File: src/rtl/color_decoder_pkg.sv
// Shared VGA pixel definitions: color width, default decode colors and RGB field slices.
// Also names the two pixel-path states used by the decoder.
package color_decoder_pkg;

    localparam int COLOR_W = 12;

    localparam logic [COLOR_W-1:0] COLOR_0_DEF = 12'h000;
    localparam logic [COLOR_W-1:0] COLOR_1_DEF = 12'hFFF;

    localparam int R_HI = 11;
    localparam int R_LO = 8;
    localparam int G_HI = 7;
    localparam int G_LO = 4;
    localparam int B_HI = 3;
    localparam int B_LO = 0;

    typedef enum logic {
        PIX_ACC  = 1'b0,
        PIX_EMIT = 1'b1
    } pix_state_e;

endpackage

File: src/rtl/color_decoder_fifo.sv
// byte_fifo: synchronous 8-bit FIFO, power-of-two depth, accepts push+pop together when full.
// out of the head entry reads as 8'h00 whenever the FIFO is empty.
module byte_fifo #(
    parameter int DEPTH = 4
) (
    input  logic       clk,
    input  logic       rst_n,
    input  logic       push,
    input  logic [7:0] push_data,
    input  logic       pop,
    output logic [7:0] pop_data,
    output logic       full,
    output logic       empty
);

    localparam int AW = $clog2(DEPTH);
    localparam logic [AW-1:0] PTR_ONE  = AW'(1);
    localparam logic [AW:0]   CNT_ONE  = (AW+1)'(1);
    localparam logic [AW:0]   CNT_FULL = (AW+1)'(DEPTH);

    logic [7:0]    mem_q [DEPTH];
    logic [AW-1:0] wr_ptr_q, wr_ptr_d;
    logic [AW-1:0] rd_ptr_q, rd_ptr_d;
    logic [AW:0]   count_q, count_d;
    logic          do_push, do_pop;

    assign full  = (count_q == CNT_FULL);
    assign empty = (count_q == '0);

    // A pop frees the slot the push needs, so a full FIFO still takes the push.
    assign do_push = push && (!full || pop);
    assign do_pop  = pop && !empty;

    assign pop_data = empty ? 8'h00 : mem_q[rd_ptr_q];

    always_comb begin
        wr_ptr_d = wr_ptr_q;
        rd_ptr_d = rd_ptr_q;
        count_d  = count_q;
        if (do_push) wr_ptr_d = wr_ptr_q + PTR_ONE;
        if (do_pop)  rd_ptr_d = rd_ptr_q + PTR_ONE;
        case ({do_push, do_pop})
            2'b10:   count_d = count_q + CNT_ONE;
            2'b01:   count_d = count_q - CNT_ONE;
            default: count_d = count_q;
        endcase
    end

    always_ff @(posedge clk) begin
        if (!rst_n) begin
            wr_ptr_q <= '0;
            rd_ptr_q <= '0;
            count_q  <= '0;
        end else begin
            wr_ptr_q <= wr_ptr_d;
            rd_ptr_q <= rd_ptr_d;
            count_q  <= count_d;
        end
    end

    always_ff @(posedge clk) begin
        if (do_push) mem_q[wr_ptr_q] <= push_data;
    end

endmodule

File: src/rtl/color_decoder.sv
// Recovers 1-bit-per-pixel data from a 12-bit RGB stream and packs it MSB-first into bytes.
//
// state    | meaning
// PIX_ACC  | accumulating bits, bit_cnt 0..6 (or frame start / idle)
// PIX_EMIT | bit_cnt == 7 on a valid pixel, completed byte pushed this cycle
module color_decoder
    import color_decoder_pkg::*;
#(
    parameter logic [COLOR_W-1:0] COLOR_0    = COLOR_0_DEF,
    parameter logic [COLOR_W-1:0] COLOR_1    = COLOR_1_DEF,
    parameter int                 FIFO_DEPTH = 4
) (
    input  logic        clk,
    input  logic        rst_n,
    input  logic [3:0]  red,
    input  logic [3:0]  green,
    input  logic [3:0]  blue,
    input  logic        pix_valid,
    input  logic        frame_start,
    output logic [7:0]  out_data,
    output logic        out_valid,
    input  logic        out_ready,
    output logic [15:0] err_count,
    output logic        overflow
);

    logic [COLOR_W-1:0] pix;
    logic               bit_in, unmatched;
    pix_state_e         state;

    logic [6:0]  sh_q, sh_d;
    logic [2:0]  bit_cnt_q, bit_cnt_d;
    logic [15:0] err_count_q, err_count_d;
    logic        overflow_q, overflow_d;

    logic       push, pop, fifo_full, fifo_empty;
    logic [7:0] push_data;

    assign pix[R_HI:R_LO] = red;
    assign pix[G_HI:G_LO] = green;
    assign pix[B_HI:B_LO] = blue;

    // COLOR_1 is tested first so it wins if both colors are configured equal.
    assign bit_in    = (pix == COLOR_1);
    assign unmatched = !bit_in && (pix != COLOR_0);

    assign state = (pix_valid && !frame_start && bit_cnt_q == 3'd7) ? PIX_EMIT : PIX_ACC;

    assign push      = (state == PIX_EMIT);
    assign push_data = {sh_q, bit_in};
    assign pop       = out_valid && out_ready;

    always_comb begin
        sh_d        = sh_q;
        bit_cnt_d   = bit_cnt_q;
        err_count_d = err_count_q;
        overflow_d  = overflow_q;
        if (pix_valid) begin
            if (frame_start) begin
                sh_d        = {6'b0, bit_in};
                bit_cnt_d   = 3'd1;
                err_count_d = unmatched ? 16'd1 : 16'd0;
            end else begin
                sh_d      = {sh_q[5:0], bit_in};
                bit_cnt_d = bit_cnt_q + 3'd1;
                if (unmatched && err_count_q != 16'hFFFF)
                    err_count_d = err_count_q + 16'd1;
            end
        end
        if (push && fifo_full && !pop) overflow_d = 1'b1;
    end

    always_ff @(posedge clk) begin
        if (!rst_n) begin
            sh_q        <= '0;
            bit_cnt_q   <= '0;
            err_count_q <= '0;
            overflow_q  <= 1'b0;
        end else begin
            sh_q        <= sh_d;
            bit_cnt_q   <= bit_cnt_d;
            err_count_q <= err_count_d;
            overflow_q  <= overflow_d;
        end
    end

    byte_fifo #(
        .DEPTH(FIFO_DEPTH)
    ) u_fifo (
        .clk      (clk),
        .rst_n    (rst_n),
        .push     (push),
        .push_data(push_data),
        .pop      (pop),
        .pop_data (out_data),
        .full     (fifo_full),
        .empty    (fifo_empty)
    );

    assign out_valid = !fifo_empty;
    assign err_count = err_count_q;
    assign overflow  = overflow_q;

endmodule

File: config.mk
export PLATFORM = ihp-sg13g2
export DESIGN_NAME = color_decoder
export DESIGN_NICKNAME = d
export VERILOG_FILES = /design/src/rtl/color_decoder_pkg.sv /design/src/rtl/color_decoder_fifo.sv /design/src/rtl/color_decoder.sv
export SDC_FILE = /design/constraint.sdc
export NUM_CORES = 1
export LEC_CHECK = 0
export BUFFER_PORTS_ARGS = -buffer_cell sg13g2_buf_1
export CORE_ASPECT_RATIO = 1.1
export CORE_MARGIN = 25
export CORE_UTILIZATION = 50
export CTS_BUF_LIST = sg13g2_buf_4 sg13g2_buf_8
export DETAILED_ROUTE_END_ITERATION = 7
export PLACE_DENSITY = 0.7
export SLEW_MARGIN = 20
export SYNTH_ARGS = -nofsm -noshare
export SYNTH_HDL_FRONTEND = slang
export SYNTH_SLANG_ARGS = --single-unit
File: constraint.sdc
create_clock -name clk -period 2.98 [get_ports clk]
set_input_delay 0.298 -clock clk [delete_from_list [all_inputs] [get_ports clk]]
set_output_delay 0.298 -clock clk [all_outputs]
set_load 0.03 [all_outputs]
==> impl_metrics.json, run 1 <==
{
  "viasPerCell": 5.82,
  "min_path_type": "input pin to flop",
  "rows": 30,
  "cts-root-buf": "buf_4",
  "cp_max_fo": 8,
  "drv_fanout": 1,
  "powerDensity_nw_per_um2": 265,
  "p_sw_mw": 0.303,
  "finalClockSkew_ns": 0.00250,
  "die_w_um": 157,
  "cts_hold_buffers": 0,
  "gr-total-overflow": 0,
  "dp_hpwl_um": 8030,
  "clock-sinks": 68,
  "area_growth_pct": 19.2,
  "die_h_um": 167,
  "synth_top_cell_area_share_pct": 53.3,
  "synthesis.area_per_instance_sq_um": 19.4,
  "h-tree-depth": 4,
  "seqPwrFrac_pct": 63.0,
  "drtAntennaViolNets": 0,
  "start_util_pct": 52.0,
  "routed_wl_um": 10700,
  "grt_max_degree": 17,
  "setup_viol_count_final": 0,
  "synth_area_leader_cell": "dfrbpq_1",
  "p_int_mw": 1.67,
  "cp.arrival_ns": 1.93,
  "pwr-share-clk_pct": 34.5,
  "drc": 0,
  "max_freq_mhz": 587,
  "cts_tree": "built",
  "dr.pass1.iters": 4,
  "fin_crit_ns": 1.70,
  "max_cap_viol_count": 0,
  "antenna_found_initial": 0,
  "cts_setup_buffers": 0,
  "tightest_slew_ns": 0.526,
  "holdWs_ns": 0.152,
  "rsz0062_at_grt": "false",
  "routabilityCongestion": 0.532,
  "ys_top_cells_by_area": "dfrbpq_1, mux2_1, mux4_1",
  "ys_seq_elements": 68,
  "endpoint_kind": "flop",
  "netlist_area_sq_um": 6250,
  "status": "finished with violations",
  "cts-resized-gates": 0,
  "yosysSeqAreaShare_pct": 53.3,
  "grtUsageTotal_pct": 5.96,
  "routedWlPerCell_um": 23.4,
  "port_buffers": 42,
  "num-fill-cells": 628,
  "p_sw_share_pct": 15.4,
  "slew-limit-headroom_pct": 79.0,
  "drive_gt1_share_pct": 4.59,
  "ir_worst_vdd_v": 0.00260,
  "dp_cells": 429,
  "netlist_instances": 322,
  "grt_pass1_vias": 2738,
  "clkTransAtPathRegs_ns": 0.03,
  "r2r_slack_ns": 1.28,
  "drv_slew": 0,
  "layout_common_cells": "dfrbpq_1, tiehi, buf_1",
  "finalNetCount": 465,
  "violations": "fanout limit",
  "ys.flop_type": "dfrbpq_1",
  "start_kind": "flop",
  "taps": 0,
  "fin_tns_setup_ns": 0,
  "min_period_over_period_pct": 57.1,
  "numCtsBuffers": 17,
  "fin_cells": 458,
  "clock_path_buffers": 2,
  "io_pins": 43,
  "core_area_sq_um": 12000,
  "crit_type": "flop to flop",
  "grt_pass1_wl_um": 17400,
  "yosysWarnings": 1,
  "combPwrFrac_pct": 2.5,
  "antenna_cells": 0,
  "p_leak_nw": 318,
  "critPathRequiredTime_ns": 3.20,
  "drt_iter0_markers": 169,
  "clk_latency_ns": 0.34,
  "hold_viol_final": 0,
  "die_area_sq_um": 26200,
  "vias": 2667,
  "synth.distinct_cells": 34
}
==> worst max-delay path, cell delays in order (launching register included) <==
cell	delay [ns]
dfrbpq_1	0.24
nand4_1	0.27
nor4_1	0.42
buf_1	0.26
nand3_1	0.14
a21o_1	0.14
a21o_1	0.11
==> cell usage after synthesis, types with 2 or more instances <==
| library cell | instances |
|---|---|
| dfrbpq_1 | 68 |
| mux2_1 | 33 |
| a21oi_1 | 27 |
| nand2_1 | 22 |
| o21ai_1 | 18 |
| and2_1 | 15 |
| nor2_1 | 15 |
| nand4_1 | 12 |
| buf_1 | 11 |
| nand3_1 | 11 |
| nand3b_1 | 11 |
| inv_1 | 10 |
| nor4_1 | 9 |
| mux4_1 | 8 |
| nor3_1 | 7 |
| nand2b_1 | 6 |
| a22oi_1 | 5 |
| and4_1 | 4 |
| nor2b_1 | 4 |
| or2_1 | 4 |
| buf_2 | 3 |
| xnor2_1 | 3 |
| a21o_1 | 2 |
| a221oi_1 | 2 |
| and3_1 | 2 |
| buf_4 | 2 |
==> power by group through the flow <==
stage	clock network, mW	logic (mW)	registers (mW)
2_1_floorplan	0	0.0312	1.26
3_3_place_gp	0	0.0466	1.25
3_5_place_dp	0	0.0474	1.25
4_1_cts	0.695	0.0476	1.24
5_1_grt	0.739	0.0559	1.24
6_report	0.680	0.0492	1.24
==> layer usage <==
layer | vias to the layer above | GRT usage, % | routed length, um
Metal1 | 1430 | - | -
Metal2 | 1193 | 14.8 | 5740
Metal3 | 44 | 9.51 | 4800
Metal4 | 0 | 0.0513 | 183
Metal5 | - | 0 | 0
==> per-stage QoR <==
step	instance area, sq um	power [mW]	worst slack [ns]	utilization, %
after floorplan	6740	1.29	1.59	-
after global placement	6990	1.30	1.06	58.1
after detailed placement	6990	1.30	0.957	58.1
after CTS	7450	1.98	1.30	61.9
after global routing	7450	2.04	1.13	61.9
final	7450	1.97	1.28	61.9
==> state kept, by name, indices dropped and copies added, names as in the netlist, named ones only <==
name	flops
u_fifo.mem_q	32
err_count	16
sh_q	7
bit_cnt_q	3
u_fifo.count_q	3
u_fifo.rd_ptr_q	2
u_fifo.wr_ptr_q	2
overflow	1
==> path summary, 6_finish.rpt <==
check,cells past startpoint,end,start
worst max-delay path,6,err_count[7],err_count[1]
worst min-delay path,2,u_fifo.rd_ptr_q[0],rst_n
worst max register to register,6,err_count[7],err_count[1]
worst min register to register,2,overflow,overflow
==> logic make-up after synthesis <==
kind of cell	Yosys count	synth area share (%)
mux	41	14.5
flops	68	53.3
xor+xnor	4	0.929
buf+inv	27	3.42
other cells	1	0.116
simple gates	127	19.5
compound gates	54	8.27
==> cell type report <==
type                            count  area [sq um]  area share, %
Clock inverter                     12          65.3          0.877
Timing Repair Buffer               57           414           5.55
Multi-Input combinational cell    226          2700           36.2
Clock buffer                       17           392           5.26
Sequential cell                    68          3330           44.7
Inverter                           10          54.4          0.731
Tie cell                           68           494           6.62
No activity file was read; power rests on OpenSTA's default activity.
==> run 2, diff against run 1 <==
--- a/config.mk
+++ b/config.mk
@@ -5,6 +5,7 @@
 export SDC_FILE = /design/constraint.sdc
 export NUM_CORES = 1
 export LEC_CHECK = 0
+export ABC_AREA = 1
 export BUFFER_PORTS_ARGS = -buffer_cell sg13g2_buf_1
 export CORE_ASPECT_RATIO = 1.1
 export CORE_MARGIN = 25
==> constraint.sdc (replaced) <==
create_clock -name clk -period 1.6 [get_ports clk]
set_input_delay 0.16 -clock clk [delete_from_list [all_inputs] [get_ports clk]]
set_output_delay 0.16 -clock clk [all_outputs]
set_load 0.03 [all_outputs]
==> impl_metrics.json, run 2 <==
{
  "die_area_sq_um": 26300,
  "holdPathEnd": "bit_cnt_q[0]",
  "die_h_um": 168,
  "taps": 0,
  "gr-total-overflow": 0,
  "dr.pass1.iters": 4,
  "fin_ws_ns": -0.0537,
  "synth_mux_area_share_pct": 0,
  "synth_compound_area_share_pct": 12.6,
  "yosysSeqAreaShare_pct": 52.9,
  "pwr-share-clk_pct": 28.8,
  "min_path_type": "input pin to flop",
  "min_period_over_period_pct": 103,
  "port_buffers": 42,
  "start_kind": "flop",
  "drc": 0,
  "powerDensity_nw_per_um2": 554,
  "multiInputGateArea_sq_um": 2600,
  "critPathRequiredTime_ns": 1.80,
  "h-tree-depth": 4,
  "cts_hold_buffers": 0,
  "max_cap_viol_count": 0,
  "cp.arrival_ns": 1.85,
  "synth-simple-area-share_pct": 27.6,
  "ys.flop_type": "dfrbpq_1",
  "r2r_slack_ns": -0.05,
  "netlist_top_cells_count": "dfrbpq_1, nand2_1, inv_1",
  "clock-sinks": 68,
  "synth_most_common_cell": "dfrbpq_1",
  "cp_max_fo": 8,
  "drv_fanout": 1,
  "clock_path_buffers": 2,
  "cts-root-buf": "buf_4",
  "grtUsageTotal_pct": 6.18,
  "routabilityCongestion": 0.542,
  "numCtsBuffers": 17,
  "combPwrFrac_pct": 15.5,
  "p_sw_share_pct": 22.6,
  "antenna_found_initial": 0,
  "drtAntennaViolNets": 0,
  "r2r-end": "err_count[4]",
  "seqPwrFrac_pct": 55.7,
  "synth_xor_area_share_pct": 0.231,
  "ys_seq_elements": 68,
  "routedWlPerCell_um": 19.1,
  "p_leak_nw": 291,
  "p_sw_mw": 0.994,
  "ir_worst_vdd_v": 0.00423,
  "metal2Wirelength_um": 6590,
  "grt_pass1_wl_um": 19000,
  "setup_viol_count_final": 12,
  "netlist_area_sq_um": 6290,
  "min_from": "rst_n",
  "max_freq_mhz": 605,
  "finalClockSkew_ns": 0.00474,
  "grt_pass1_vias": 3144,
  "rr_startpoint": "err_count[0]",
  "holdPathStages": 3,
  "clkTransAtPathRegs_ns": 0.03,
  "status": "finished with violations",
  "r2r_cells": 14,
  "rsz0062_at_grt": "true",
  "crit_type": "flop to flop",
  "synth_top_cell_area_share_pct": 52.9,
  "netlist_instances": 428,
  "drv_slew": 0,
  "routed_wl_um": 11600,
  "die_w_um": 157,
  "slew-limit-headroom_pct": 91.0,
  "fin_tns_setup_ns": -0.186,
  "total_power_mw": 4.41,
  "cts_tree": "built",
  "largest_reg_flops": 32,
  "layout_common_cells": "buf_1, tiehi, dfrbpq_1",
  "synth.distinct_cells": 23,
  "ys_top_cells_by_area": "dfrbpq_1, nand2_1, o21ai_1",
  "dr_wl_metal3_um": 4730,
  "endpoint_kind": "flop",
  "wl_metal4_um": 240,
  "synth_area_leader_cell": "dfrbpq_1",
  "drt_iter0_markers": 194,
  "dp_hpwl_um": 8810,
  "drive_gt1_share_pct": 11.3,
  "num-fill-cells": 612,
  "antenna_cells": 0,
  "synthesis.area_per_instance_sq_um": 14.7,
  "violations": "fanout limit, setup timing",
  "core_area_sq_um": 12000,
  "fin_crit_ns": 1.65,
  "viasPerCell": 5.14,
  "synth_comb_area_leader": "simple AND/OR/NAND/NOR gates",
  "io_pins": 43,
  "hold_viol_final": 0,
  "finalNetCount": 608,
  "regArea_sq_um": 3340,
  "area_growth_pct": 26.5,
  "grt_max_degree": 17,
  "tightest_slew_ns": 0.227,
  "rows": 30,
  "p_int_mw": 3.41,
  "regMostFlops": "u_fifo.mem_q",
  "final_area_sq_um": 7960,
  "vias": 3107,
  "clk_latency_ns": 0.32,
  "layout_commonest_cell": "buf_1",
  "start_util_pct": 52.3,
  "place_area_sq_um": 7210,
  "yosysWarnings": 1
}
[run 2: cell types whose count changed after synthesis, sizes merged, moves of 7 or more]
cell,before,now
nand3b,11,0
and2,15,3
mux2,33,0
nand2b,6,22
nor4,10,2
mux4,8,0
o21ai,18,47
inv,10,49
nor2,16,51
nand3,11,24
nand4,12,5
nand2,22,78
[run 2: cell type report]
type	instances	share of cell area [%]
clock inverters	15	1.03
multi-input cells	292	32.7
inverters	49	3.40
tie cells	68	6.20
clock buffers	17	4.92
repair buffers	95	9.85
flip-flops and latches	68	41.9
[run 2: worst max-delay path by stage]
stage,from,to,slack (ns),depth (start not counted)
finish,err_count[0],err_count[4],-0.05,14
global route,err_count[0],err_count[4],-0.16,14
CTS,err_count[1],err_count[14],0.03,14
detailed placement,err_count[2],err_count[2],-0.08,13
global placement,err_count[2],err_count[2],0.01,13
floorplan,err_count[1],err_count[10],-0.08,13
[run 2: logic make-up after synthesis]
group / Yosys count
simple gates: 205
flops: 68
other cells: 1
xor+xnor: 1
compound gates: 86
buf+inv: 67
[run 2: per-layer routing]
metal / share of wire (%) / vias up / global-route usage, %
Metal3: 41 / 54 / 9.28
Metal4: 2.1 / 0 / 0
Metal2: 57 / 1340 / 16.1
Metal1: - / 1713 / -
Metal5: 0 / - / 0
[run 2: critical path, cell delays in order, from the launching register on]
cell and delay (ns):
dfrbpq_2 0.19, nand2_2 0.06, nor3_2 0.10, nand4_1 0.16, nor3_2 0.12, nand4_1 0.18, nor3_2 0.14, nand3_1 0.11
nand2_2 0.05, nand2_2 0.06, buf_8 0.10, buf_16 0.08, nand2_1 0.04, nand2_1 0.06, nor2_1 0.07
[run 2: what timing repair did]
action,in CTS,in global routing
pin swaps,5,10
setup endpoints to repair,12,16
gates resized for setup,11,17
setup buffers,21,4
[run 2: per-stage QoR]
stage / cells / setup WS (ns) / hold WS, ns / utilization [%]
2_1_floorplan: 495 / -0.0842 / 0.236 / -
3_3_place_gp: 555 / 0.0109 / 0.276 / 60.0
3_5_place_dp: 555 / -0.0794 / 0.280 / 60.0
4_1_cts: 607 / 0.0273 / 0.0477 / 65.7
5_1_grt: 604 / -0.163 / 0.0580 / 66.2
6_report: 604 / -0.0537 / 0.0596 / 66.2
[run 2: power groups by stage]
stage | combinational, mW | clock (mW) | sequential, mW
2_1_floorplan | 0.452 | 0 | 2.49
3_3_place_gp | 0.639 | 0 | 2.48
3_5_place_dp | 0.655 | 0 | 2.48
4_1_cts | 0.678 | 1.29 | 2.45
5_1_grt | 0.773 | 1.37 | 2.46
6_report | 0.682 | 1.27 | 2.45
==> run 3, diff against run 2 <==
==> constraint.sdc (replaced) <==
create_clock -name clk -period 1.6 [get_ports clk]
set_input_delay 0.32 -clock clk [delete_from_list [all_inputs] [get_ports clk]]
set_output_delay 0.32 -clock clk [all_outputs]
set_load 0.03 [all_outputs]
==> impl_metrics.json, run 3 (synthesis gave the netlist of run 2 again) <==
{
  "fin_cells": 598,
  "antenna_found_initial": 0,
  "wl_metal4_um": 217,
  "fin_crit_ns": 1.66,
  "status": "finished with violations",
  "clk_latency_ns": 0.33,
  "grt_pass1_vias": 3074,
  "regMostFlops": "u_fifo.mem_q",
  "dp_hpwl_um": 8740,
  "cp_max_fo": 6,
  "viasPerCell": 5.20,
  "setup_viol_count_final": 16,
  "rows": 30,
  "h-tree-depth": 4,
  "start_kind": "flop",
  "violations": "fanout limit, setup timing",
  "powerDensity_nw_per_um2": 562,
  "cp_cell_sequence": "nand2_2 > nor3_2 > nand4_1 > nor3_2 > nand4_1 > nor3_2 > nand3_1 > nand2_2 > nand2_2 > buf_2 > buf_8 > nand2_2 > a21oi_1",
  "routedWlPerCell_um": 19.1,
  "max_freq_mhz": 602,
  "min_path_type": "input pin to flop",
  "antenna_cells": 0,
  "slowest_stage": "dfrbpq_2",
  "tightest_slew_ns": 0.289,
  "grt_max_degree": 17,
  "die_h_um": 168,
  "finalNetCount": 602,
  "ir_worst_vdd_v": 0.0101,
  "p_leak_nw": 289,
  "grt_pass1_wl_um": 18200,
  "crit_type": "flop to flop",
  "crit_top_cell": "nand2_2",
  "cts_tree": "built",
  "drive_gt1_share_pct": 13.9,
  "clock-sinks": 68,
  "drv_slew": 0,
  "endpoint_kind": "flop",
  "total_power_mw": 4.45,
  "fin_ws_ns": -0.0619,
  "gr-total-overflow": 0,
  "routabilityCongestion": 0.543,
  "numCtsBuffers": 17,
  "dr.pass1.iters": 4,
  "startpoint": "err_count[0]",
  "layout_common_cells": "tiehi, buf_1, inv_1, dfrbpq_1, nand2_1",
  "rsz0062_at_grt": "true",
  "core_area_sq_um": 12000,
  "drt_iter0_markers": 204,
  "routed_wl_um": 11400,
  "drv_fanout": 1,
  "fin_util_pct": 65.8,
  "max_cap_viol_count": 0,
  "critPathTopFamily": "simple AND/OR/NAND/NOR gates",
  "die_w_um": 157,
  "finalClockSkew_ns": 0.00460,
  "critPathRequiredTime_ns": 1.81,
  "cts-root-buf": "buf_4",
  "min_from": "rst_n",
  "start_util_pct": 52.3,
  "grtUsageTotal_pct": 6.13,
  "io_pins": 43,
  "cts_hold_buffers": 0,
  "hold_viol_final": 0,
  "highest_layer": "Metal4",
  "max_stage_delay_ns": 0.20,
  "drtAntennaViolNets": 0,
  "slew-limit-headroom_pct": 88.5,
  "die_area_sq_um": 26300,
  "area_growth_pct": 25.8,
  "taps": 0,
  "critPathBufInv": 2,
  "dp_cells": 556,
  "min_period_over_period_pct": 104,
  "largest_reg_flops": 32,
  "port_buffers": 42,
  "vias": 3109,
  "cp.arrival_ns": 1.87,
  "clkTransAtPathRegs_ns": 0.04,
  "drc": 0,
  "metal2Wirelength_um": 6300,
  "dr_wl_metal3_um": 4930,
  "rr_startpoint": "err_count[0]",
  "clock_path_buffers": 2
}
run 3: power by group:
group	internal, mW	switching [mW]	total [mW]
Sequential	2.42	0.0410	2.46
Combinational	0.244	0.474	0.718
Clock	0.781	0.496	1.28
run 3: stage by stage:
stage	setup TNS [ns]	setup WS, ns	hold WS (ns)	instance area [sq um]
finish	-0.713	-0.0619	0.236	7920
global placement	0	0.00702	0.276	7230
global route	-3.24	-0.225	0.224	7920
CTS	0	0.00130	0.228	7730
floorplan	-1.13	-0.0842	0.266	6800
detailed placement	-0.212	-0.0476	0.280	7230
run 3: timing repair:
| action | 4_1_cts | 5_1_grt |
|---|---|---|
| setup buffers | 2 | 8 |
| setup endpoints to repair | 19 | 24 |
| pin swaps | 1 | 8 |
| resized for setup | 3 | 37 |
run 3: final timing paths:
path / slack (ns) / depth (start not counted) / to
setup reg to reg: -0.06 / 13 / err_count[13]
hold / removal: 0.24 / 3 / sh_q[0]
hold reg to reg: 0.29 / 2 / u_fifo.mem_q[2][1]
setup / recovery: -0.06 / 13 / err_count[13]
run 3: tightest hold or removal path: stages:
cell and delay (ns):
buf_1 0.12, o21ai_1 0.06, a21oi_1 0.03
run 3: routing by layer:
metal	vias up	track usage [%]
Metal1	1699	-
Metal2	1375	15.6
Metal3	35	9.55
Metal4	0	0
Metal5	-	0
run 3: area by class of cell:
cell class / instances / area, sq um
Clock buffer: 17 / 392
Clock inverter: 15 / 81.6
Fill cell: 640 / 4110
Inverter: 49 / 267
Multi-Input combinational cell: 292 / 2620
Sequential cell: 68 / 3340
Tie cell: 68 / 494
Timing Repair Buffer: 89 / 729
